<file path="src/rtl/instruction_fetch_pkg.sv">
// Shared definitions for the fetch stage: FSM encoding and instruction field layout.
package sc_fetch_pkg;

   typedef enum logic [2:0] {
      IDLE  = 3'd0,
      ISSUE = 3'd1,
      FETCH = 3'd2,
      HOLD  = 3'd3,
      FAULT = 3'd4
   } state_t;

   localparam int unsigned OPC_HI = 15;
   localparam int unsigned OPC_LO = 9;
   localparam int unsigned DR_HI  = 8;
   localparam int unsigned DR_LO  = 6;
   localparam int unsigned SA_HI  = 5;
   localparam int unsigned SA_LO  = 3;
   localparam int unsigned SB_HI  = 2;
   localparam int unsigned SB_LO  = 0;

   localparam int unsigned OFFSET_W = 6;

endpackage

</file>
<file path="src/rtl/instruction_fetch_if.sv">
// Fetch-stage bus: PC input, instruction-memory req/ack, decode valid/ready and PC-controller feedback.
interface instruction_fetch_if #(
   parameter int unsigned ADDR_W = 16,
   parameter int unsigned DATA_W = 16
) ();

   logic [ADDR_W-1:0] PC;
   logic              mem_req;
   logic [ADDR_W-1:0] mem_addr;
   logic              mem_ack;
   logic [DATA_W-1:0] mem_rdata;
   logic [DATA_W-1:0] IR;
   logic              ir_valid;
   logic              ir_ready;
   logic              pc_advance;
   logic [ADDR_W-1:0] branch_offset;
   logic              fetch_fault;

   modport master (
      input  PC, mem_ack, mem_rdata, ir_ready,
      output mem_req, mem_addr, IR, ir_valid, pc_advance, branch_offset, fetch_fault
   );

   modport slave (
      output PC, mem_ack, mem_rdata, ir_ready,
      input  mem_req, mem_addr, IR, ir_valid, pc_advance, branch_offset, fetch_fault
   );

endinterface

</file>
<file path="src/rtl/instruction_fetch_offset_sign_ext.sv">
// Sign-extends the 6-bit branch offset field to the address width.
module offset_sign_ext
   import sc_fetch_pkg::*;
#(
   parameter int unsigned ADDR_W = 16
) (
   input  logic [OFFSET_W-1:0] i_offset,
   output logic [ADDR_W-1:0]   o_ext
);

   assign o_ext = {{(ADDR_W-OFFSET_W){i_offset[OFFSET_W-1]}}, i_offset};

endmodule

</file>
<file path="src/rtl/instruction_fetch.sv">
// Instruction fetch stage: latches PC, reads instruction memory with a bounded wait,
// holds the word in IR for decode and pulses pc_advance on acceptance.
module instruction_fetch
   import sc_fetch_pkg::*;
#(
   parameter int unsigned ADDR_W  = 16,
   parameter int unsigned DATA_W  = 16,
   parameter int unsigned TIMEOUT = 8
) (
   input  logic         clock,
   input  logic         reset,
   instruction_fetch_if.master bus
);

   localparam int unsigned      CNT_W    = (TIMEOUT > 2) ? $clog2(TIMEOUT) : 1;
   localparam logic [CNT_W-1:0] CNT_LAST = CNT_W'(TIMEOUT - 1);

   state_t              r_state;
   state_t              w_next;
   logic [ADDR_W-1:0]   r_mem_addr;
   logic [DATA_W-1:0]   r_ir;
   logic                r_ir_valid;
   logic                r_fault;
   logic [CNT_W-1:0]    r_wait_cnt;
   logic                w_mem_req;
   logic                w_pc_advance;
   logic                w_addr_load;
   logic                w_ir_load;
   logic                w_cnt_inc;
   logic [OFFSET_W-1:0] w_offset;

   always_ff @(posedge clock) begin
      if (reset) r_state <= IDLE;
      else       r_state <= w_next;
   end

   always_comb begin
      w_next       = r_state;
      w_mem_req    = 1'b0;
      w_pc_advance = 1'b0;
      w_addr_load  = 1'b0;
      w_ir_load    = 1'b0;
      w_cnt_inc    = 1'b0;
      case (r_state)
         IDLE:  w_next = ISSUE;
         ISSUE: begin
            w_addr_load = 1'b1;
            w_next      = FETCH;
         end
         FETCH: begin
            w_mem_req = 1'b1;
            if (bus.mem_ack) begin
               w_ir_load = 1'b1;
               w_next    = HOLD;
            end else if ((TIMEOUT != 0) && (r_wait_cnt == CNT_LAST)) begin
               w_next = FAULT;
            end else begin
               w_cnt_inc = 1'b1;
            end
         end
         HOLD: begin
            if (bus.ir_ready) begin
               w_pc_advance = 1'b1;
               w_next       = ISSUE;
            end
         end
         FAULT:   w_next = FAULT;
         default: w_next = IDLE;
      endcase
   end

   // The wait counter is cleared while the address is latched so every request starts a fresh window.
   always_ff @(posedge clock) begin
      if (reset) begin
         r_mem_addr <= '0;
         r_ir       <= '0;
         r_ir_valid <= 1'b0;
         r_fault    <= 1'b0;
         r_wait_cnt <= '0;
      end else begin
         if (w_addr_load) begin
            r_mem_addr <= bus.PC;
            r_wait_cnt <= '0;
         end
         if (w_cnt_inc) r_wait_cnt <= r_wait_cnt + 1'b1;
         if (w_ir_load) begin
            r_ir       <= bus.mem_rdata;
            r_ir_valid <= 1'b1;
         end
         if (w_pc_advance) r_ir_valid <= 1'b0;
         if (w_next == FAULT) r_fault <= 1'b1;
      end
   end

   assign w_offset = {r_ir[DR_HI:DR_LO], r_ir[SB_HI:SB_LO]};

   offset_sign_ext #(.ADDR_W(ADDR_W)) u_offset_sign_ext (
      .i_offset (w_offset),
      .o_ext    (bus.branch_offset)
   );

   assign bus.mem_req     = w_mem_req;
   assign bus.mem_addr    = r_mem_addr;
   assign bus.IR          = r_ir;
   assign bus.ir_valid    = r_ir_valid;
   assign bus.pc_advance  = w_pc_advance;
   assign bus.fetch_fault = r_fault;

endmodule

</file>
<file path="src/flat_wrapper.sv">
// flat-port wrapper written by rule: the top's interface ports become plain ports
module instruction_fetch_flat import sc_fetch_pkg::*;
#(
   parameter int unsigned ADDR_W  = 16,
   parameter int unsigned DATA_W  = 16,
   parameter int unsigned TIMEOUT = 8
)
  (clock, reset, bus_PC, bus_mem_ack, bus_mem_rdata, bus_ir_ready, bus_mem_req, bus_mem_addr, bus_IR, bus_ir_valid, bus_pc_advance, bus_branch_offset, bus_fetch_fault);
  instruction_fetch_if #(.ADDR_W(ADDR_W), .DATA_W(DATA_W)) bus_i ();
  input  logic clock;
  input  logic reset;
  input wire logic [$bits(bus_i.PC)-1:0] bus_PC;
  input wire logic [$bits(bus_i.mem_ack)-1:0] bus_mem_ack;
  input wire logic [$bits(bus_i.mem_rdata)-1:0] bus_mem_rdata;
  input wire logic [$bits(bus_i.ir_ready)-1:0] bus_ir_ready;
  output wire logic [$bits(bus_i.mem_req)-1:0] bus_mem_req;
  output wire logic [$bits(bus_i.mem_addr)-1:0] bus_mem_addr;
  output wire logic [$bits(bus_i.IR)-1:0] bus_IR;
  output wire logic [$bits(bus_i.ir_valid)-1:0] bus_ir_valid;
  output wire logic [$bits(bus_i.pc_advance)-1:0] bus_pc_advance;
  output wire logic [$bits(bus_i.branch_offset)-1:0] bus_branch_offset;
  output wire logic [$bits(bus_i.fetch_fault)-1:0] bus_fetch_fault;
  assign bus_i.PC = bus_PC;
  assign bus_i.mem_ack = bus_mem_ack;
  assign bus_i.mem_rdata = bus_mem_rdata;
  assign bus_i.ir_ready = bus_ir_ready;
  assign bus_mem_req = bus_i.mem_req;
  assign bus_mem_addr = bus_i.mem_addr;
  assign bus_IR = bus_i.IR;
  assign bus_ir_valid = bus_i.ir_valid;
  assign bus_pc_advance = bus_i.pc_advance;
  assign bus_branch_offset = bus_i.branch_offset;
  assign bus_fetch_fault = bus_i.fetch_fault;
  instruction_fetch #(.ADDR_W(ADDR_W), .DATA_W(DATA_W), .TIMEOUT(TIMEOUT)) u_core (.clock(clock), .reset(reset), .bus(bus_i));
endmodule
</file>
<file path="config.mk">
export PLATFORM = ihp-sg13g2
export DESIGN_NAME = instruction_fetch_flat
export DESIGN_NICKNAME = d
export VERILOG_FILES = /design/src/rtl/instruction_fetch_pkg.sv /design/src/rtl/instruction_fetch_if.sv /design/src/rtl/instruction_fetch_offset_sign_ext.sv /design/src/rtl/instruction_fetch.sv /design/src/flat_wrapper.sv
export SDC_FILE = /design/constraint.sdc
export NUM_CORES = 1
export LEC_CHECK = 0
export BUFFER_PORTS_ARGS = -buffer_cell sg13g2_buf_1
export CELL_PAD_IN_SITES_DETAIL_PLACEMENT = 0
export CELL_PAD_IN_SITES_GLOBAL_PLACEMENT = 2
export CORE_ASPECT_RATIO = 0.9
export CORE_MARGIN = 24
export CORE_UTILIZATION = 33
export DETAILED_ROUTE_END_ITERATION = 10
export PLACE_DENSITY = 0.95
export SYNTH_ARGS = -nofsm -noshare
export SYNTH_HDL_FRONTEND = slang
export SYNTH_HIERARCHICAL = 1
export SYNTH_SLANG_ARGS = --single-unit
</file>
<file path="constraint.sdc">
create_clock -name clock -period 2 [get_ports clock]
set_clock_uncertainty 0.2 [all_clocks]
set_input_delay 0.6 -clock clock [delete_from_list [all_inputs] [get_ports clock]]
set_output_delay 0.6 -clock clock [all_outputs]
set_load 0.01 [all_outputs]
</file>
==> results of run 1 <==
## final cells by class
cell class	count	area share
clock buffers	9	0.02999
inverters	4	0.004998
multi-input cells	132	0.2761
flip-flops and latches	40	0.4498
tie cells	40	0.06664
repair buffers	102	0.1724
## power by group through the flow
stage               clock [mW]  combinational [mW]  sequential [mW]
floorplan                    0               0.109             1.17
global placement             0               0.154             1.16
detailed placement           0               0.154             1.16
CTS                      0.357               0.155             1.15
global route             0.388               0.174             1.15
finish                   0.341               0.152             1.15
## logic make-up after synthesis
family / Yosys count
other: 1
and+or+nand+nor: 88
AOI/OAI and AO/OA: 43
DFF: 40
xor gates and xnor gates: 1
buffers and inverters: 33
## stage by stage
stage / worst slack [ns] / utilization
2_1_floorplan: 0.4122 / -
3_5_place_dp: 0.2335 / 0.4086
5_1_grt: 0.1981 / 0.4212
3_3_place_gp: 0.2606 / 0.4086
4_1_cts: 0.2320 / 0.4212
6_report: 0.2301 / 0.4212
## cells in the final DEF, fill, tap and decap left out, drive strengths merged
| cell type | instances |
|---|---|
| nand2b | 4 |
| nor3 | 2 |
| buf | 111 |
| nor4 | 1 |
| dfrbpq | 40 |
| nand3 | 2 |
| nor2 | 8 |
| tiehi | 40 |
| a21oi | 36 |
| or2 | 1 |
| a22oi | 2 |
| o21ai | 3 |
| a21o | 2 |
| nand2 | 66 |
| nor2b | 2 |
| and3 | 2 |
| xor2 | 1 |
| inv | 4 |
## worst paths after layout
| kind | end | slack [ns] | cells past startpoint |
|---|---|---|---|
| worst min register to register | u_core/bus.fetch_fault | 0.09 | 2 |
| worst max-delay path | bus_pc_advance | 0.23 | 4 |
| worst min-delay path | u_core/bus.fetch_fault | 0.09 | 2 |
| worst max register to register | u_core/bus.IR[15] | 0.72 | 5 |
## routing by layer
layer / vias up / routed length, um / GRT usage
Metal1: 885 / - / -
Metal2: 665 / 4430 / 0.1208
Metal3: 8 / 3171 / 0.06871
Metal4: 0 / 27 / 0
Metal5: - / 0 / 0
## critical path, stage by stage
cell     delay, ns
buf_1         0.05
nand2_1       0.07
nor2_1        0.12
buf_1         0.13
## state kept, by name, summed over array words and instances (netlist names)
name                    count
u_core/r_state              3
u_core/bus.fetch_fault      1
u_core/bus.IR              16
u_core/r_wait_cnt           3
u_core/bus.mem_addr        16
u_core/bus.ir_valid         1
==> results.json, run 1 <==
{
  "fin_tns_setup_ns": 0,
  "combPwrFrac": 0.093,
  "slew_headroom": 0.9185,
  "crit_required_ns": 1.20,
  "grtUsageTotal": 0.04605,
  "fp.dieW_um": 157.5,
  "switching_share": 0.1739,
  "startpoint": "bus_ir_ready",
  "syn_area_um2": 3558,
  "ios": 88,
  "timing.final.crit_share": 0.8849,
  "synthesis.instances": 206,
  "p_int_mw": 1.353,
  "ys_ff_latch": 40,
  "routed_wl_mm": 7.628,
  "firstDrtPassIters": 4,
  "crit_type": "input port to output port",
  "seqPwrFrac": 0.699,
  "critPathLaunchType": "input port",
  "totalPowerFinal_mw": 1.639,
  "layout-drive-gt1-share": 0.1131,
  "post_dp_cell_area_um2": 4226,
  "grt_pass1_vias": 1699,
  "clk_pin_slew_ns": 0.04,
  "vdd_drop_max_mv": 1.890,
  "post-cts-setup-buffers": 0,
  "fp-row-count": 25,
  "netlist.top_cell.by_area": "dfrbpq_1",
  "dr_total_vias": 1558,
  "syn_avg_cell_area_um2": 17.27,
  "area_growth_pct": 22.44,
  "synth-xor-area-share": 0.004080,
  "antenna_found_initial": 0,
  "power_density_nw_per_um2": 376.1,
  "post_cts_resized": 0,
  "htreeDepth": 3,
  "switching_power_mw": 0.2850,
  "crit-reg2reg-launch": "u_core/r_state[1]",
  "multi_input_area_um2": 1203,
  "ys.flop_type": "dfrbpq_1",
  "place_congestion": 0.5281,
  "synth-compound-area-share": 0.1264,
  "instances_no_fill": 327,
  "die_h_um": 146.5,
  "max-cap-violations": 0,
  "synth_comb_area_leader": "simple AND/OR/NAND/NOR gates",
  "period_needed_ns": 1.770,
  "synthSimpleGateAreaFrac": 0.2076,
  "drcViolationCount": 0,
  "p_leak_nw": 382.8,
  "coreArea_um2": 10340,
  "numCtsBuffers": 9,
  "numPortBuffers": 87,
  "min_from": "u_core/bus.fetch_fault",
  "hpwlAfterDp_mm": 6.278,
  "seqCellArea_um2": 1960,
  "start_util": 0.3440,
  "synth.yosys.warnings": 5,
  "yosys-top-cells-count": "57 x nand2_1, 40 x dfrbpq_1, 27 x a21oi_1, 21 x buf_1",
  "worst_pin_slew_ns": 0.2044,
  "hold_viol": 0,
  "critPathMaxFanout": 2,
  "outcome": "complete, no violations",
  "grt_pass1_wl_mm": 11.48,
  "ys_seq_area_frac": 0.5508,
  "yosysTopAreaCellShare": 0.5508,
  "max_freq_mhz": 565.0,
  "yosysMostFrequentCell": "nand2_1",
  "synth_mux_area_frac": 0,
  "fanout_violations": 0,
  "clockBufferDepth": 2,
  "hold_class": "flop to flop",
  "cts_root_buffer": "buf_4",
  "antenna_left": 0,
  "diodes": 0,
  "arrival_ns": 0.97,
  "finalSetupViolations": 0,
  "clk_latency_ns": 0.22,
  "vias_per_cell": 4.765,
  "cts_hold_buf": 0,
  "dieArea_um2": 23070,
  "pwr-share-clk": 0.208,
  "yosys-top-cells-area": "dfrbpq_1 55%, nand2_1 12%, a21oi_1 6.9%, buf_1 4.3%, a21oi_2 3.7%",
  "slew_violations": 0,
  "wl_per_cell_um": 23.33,
  "hold-worst-slack_ns": 0.08991,
  "end_kind": "output port",
  "cts_num_sinks": 40,
  "synthDistinctLibCells": 26,
  "tapCellCount": 0,
  "fill_cells": 676,
  "grt_overflow_total": 0,
  "design_area_um2": 4356,
  "rsz0062_at_grt": "no",
  "dp_cells": 318,
  "cts_tree": "done",
  "drtIter0Drc": 79,
  "grt_max_degree": 9,
  "num-nets-final": 365
}
(Power assumes the default switching activity.)
==> run 2: changes to the inputs <==
--- a/config.mk
+++ b/config.mk
@@ -13,6 +13,7 @@
 export CORE_UTILIZATION = 33
 export DETAILED_ROUTE_END_ITERATION = 10
 export PLACE_DENSITY = 0.95
+export RECOVER_POWER = 25
 export SYNTH_ARGS = -nofsm -noshare
 export SYNTH_HDL_FRONTEND = slang
 export SYNTH_HIERARCHICAL = 1
==> run 2 against run 1 <==
Fmax hardly changed. Largest cell class unchanged. Via count is 0.13% higher. Largest power group unchanged. Routed wire length barely moved. First-iteration DRC count rose by 2.5%. Setup slack worse by 0.00065 ns. Highest routed layer unchanged. Sequential cell count stayed put. Register-to-register slack about the same. Hold slack gained 0.0024 ns. Sequential share of layout area up 0.13 points. Combinational power hardly changed. Critical path depth is the same. Critical endpoint unchanged. Cell count unchanged.
==> results.json, run 2 (same netlist as run 1, synthesis figures left out) <==
{
  "top_layer_used": "Metal4",
  "crit_buf_inv": 2,
  "arrival_ns": 0.97,
  "diodes": 0,
  "power_density_nw_per_um2": 377.2,
  "crit_top_cell": "buf_1",
  "post-cts-setup-buffers": 0,
  "fp-row-count": 25,
  "fin_tns_setup_ns": 0,
  "critical-path-top-delay-family": "simple AND/OR/NAND/NOR gates",
  "grt_pass1_vias": 1699,
  "dieArea_um2": 23070,
  "critPathLaunchType": "input port",
  "rsz0062_at_grt": "no",
  "rrSetupSlack_ns": 0.72,
  "firstDrtPassIters": 4,
  "grt_pass1_wl_mm": 11.48,
  "place_congestion": 0.5281,
  "coreArea_um2": 10340,
  "clockBufferDepth": 2,
  "numCtsBuffers": 9,
  "clk_pin_slew_ns": 0.04,
  "layout-drive-gt1-share": 0.1040,
  "finish.utilization": 0.4200,
  "post_cts_resized": 0,
  "combPwrFrac": 0.092,
  "cts_hold_buf": 0,
  "cts_num_sinks": 40,
  "timing.final.crit_share": 0.8853,
  "crit_required_ns": 1.20,
  "p_int_mw": 1.353,
  "seqPwrFrac": 0.699,
  "period_needed_ns": 1.771,
  "max-cap-violations": 0,
  "antenna_left": 0,
  "metal4_length_um": 24,
  "die_h_um": 146.5,
  "start_util": 0.3440,
  "wl_metal2_mm": 4.431,
  "vdd_drop_max_mv": 1.890,
  "critPathMaxStageDelay_ns": 0.13,
  "layout_common_cells": "100 x buf_1, 58 x nand2_1, 40 x dfrbpq_1, 40 x tiehi, 27 x a21oi_1",
  "htreeDepth": 3,
  "critPathSlowestCell": "buf_1",
  "fp.dieW_um": 157.5,
  "grt_max_degree": 9,
  "slew_headroom": 0.8630,
  "antenna_found_initial": 0,
  "worst_slack_ns": 0.2295,
  "switching_share": 0.1740,
  "fanout_violations": 0,
  "vias_per_cell": 4.771,
  "dr_wl_metal3_mm": 3.168,
  "crit_type": "input port to output port",
  "worst_pin_slew_ns": 0.3436,
  "max_freq_mhz": 564.8,
  "clk_latency_ns": 0.22,
  "area_growth_pct": 22.08,
  "grt_overflow_total": 0,
  "dp_slack_ns": 0.2335,
  "ios": 88,
  "end_kind": "output port",
  "num-nets-final": 365,
  "hpwlAfterDp_mm": 6.278,
  "grtUsageTotal": 0.04605,
  "outcome": "complete, no violations",
  "routed_wl_mm": 7.624,
  "finalSetupViolations": 0,
  "hold_class": "flop to flop",
  "numPortBuffers": 87,
  "final_common_cell": "buf_1",
  "slew_violations": 0,
  "p_leak_nw": 383.8,
  "hold_viol": 0,
  "drtIter0Drc": 81,
  "pwr-share-clk": 0.209,
  "totalPowerFinal_mw": 1.638,
  "cts_tree": "done",
  "wl_per_cell_um": 23.31,
  "drcViolationCount": 0,
  "cp_cell_sequence": "buf_1 > nand2_1 > nor2_1 > buf_1",
  "dr_total_vias": 1560,
  "cts_root_buffer": "buf_4",
  "switching_power_mw": 0.2851,
  "tapCellCount": 0,
  "critPathMaxFanout": 2
}
## run 2: worst register-to-register path, stage delays in order (launching register included)
cell and delay (ns):
dfrbpq_1 0.23, nor2b_2 0.13, and3_1 0.24, buf_2 0.21, nand2_2 0.08, a21oi_2 0.06
## run 2: final timing paths
path / from / to / depth (start not counted)
worst min-delay path: u_core/bus.fetch_fault / u_core/bus.fetch_fault / 2
worst max-delay path: bus_ir_ready / bus_pc_advance / 4
worst max register to register: u_core/r_state[1] / u_core/bus.IR[15] / 5
worst min register to register: u_core/bus.fetch_fault / u_core/bus.fetch_fault / 2
## run 2: final cells by class
cell class	instances	area, um^2
Clock buffer	9	130.6
Sequential cell	40	1960
Timing Repair Buffer	102	749.3
Inverter	4	21.77
Tie cell	40	290.3
Fill cell	676	5998
Multi-Input combinational cell	132	1192
## run 2: per-stage QoR
| stage | instance area, um^2 | instances | hold slack, ns |
|---|---|---|---|
| 2_1_floorplan | 3841 | 245 | 0.09507 |
| 4_1_cts | 4356 | 327 | 0.09332 |
| 6_report | 4344 | 327 | 0.09228 |
| 5_1_grt | 4344 | 327 | 0.1148 |
| 3_5_place_dp | 4226 | 318 | 0.08046 |
| 3_3_place_gp | 4226 | 318 | 0.08037 |
## run 2: power groups by stage
stage               clock, mW  sequential (mW)  combinational [mW]
global route            0.388             1.15               0.173
finish                  0.342             1.15               0.151
global placement            0             1.16               0.154
CTS                     0.357             1.15               0.155
detailed placement          0             1.16               0.154
floorplan                   0             1.17               0.109
## run 2: routing by layer
layer,track usage,up-vias
Metal4,0,0
Metal1,-,886
Metal3,0.06871,6
Metal5,0,-
Metal2,0.1208,668
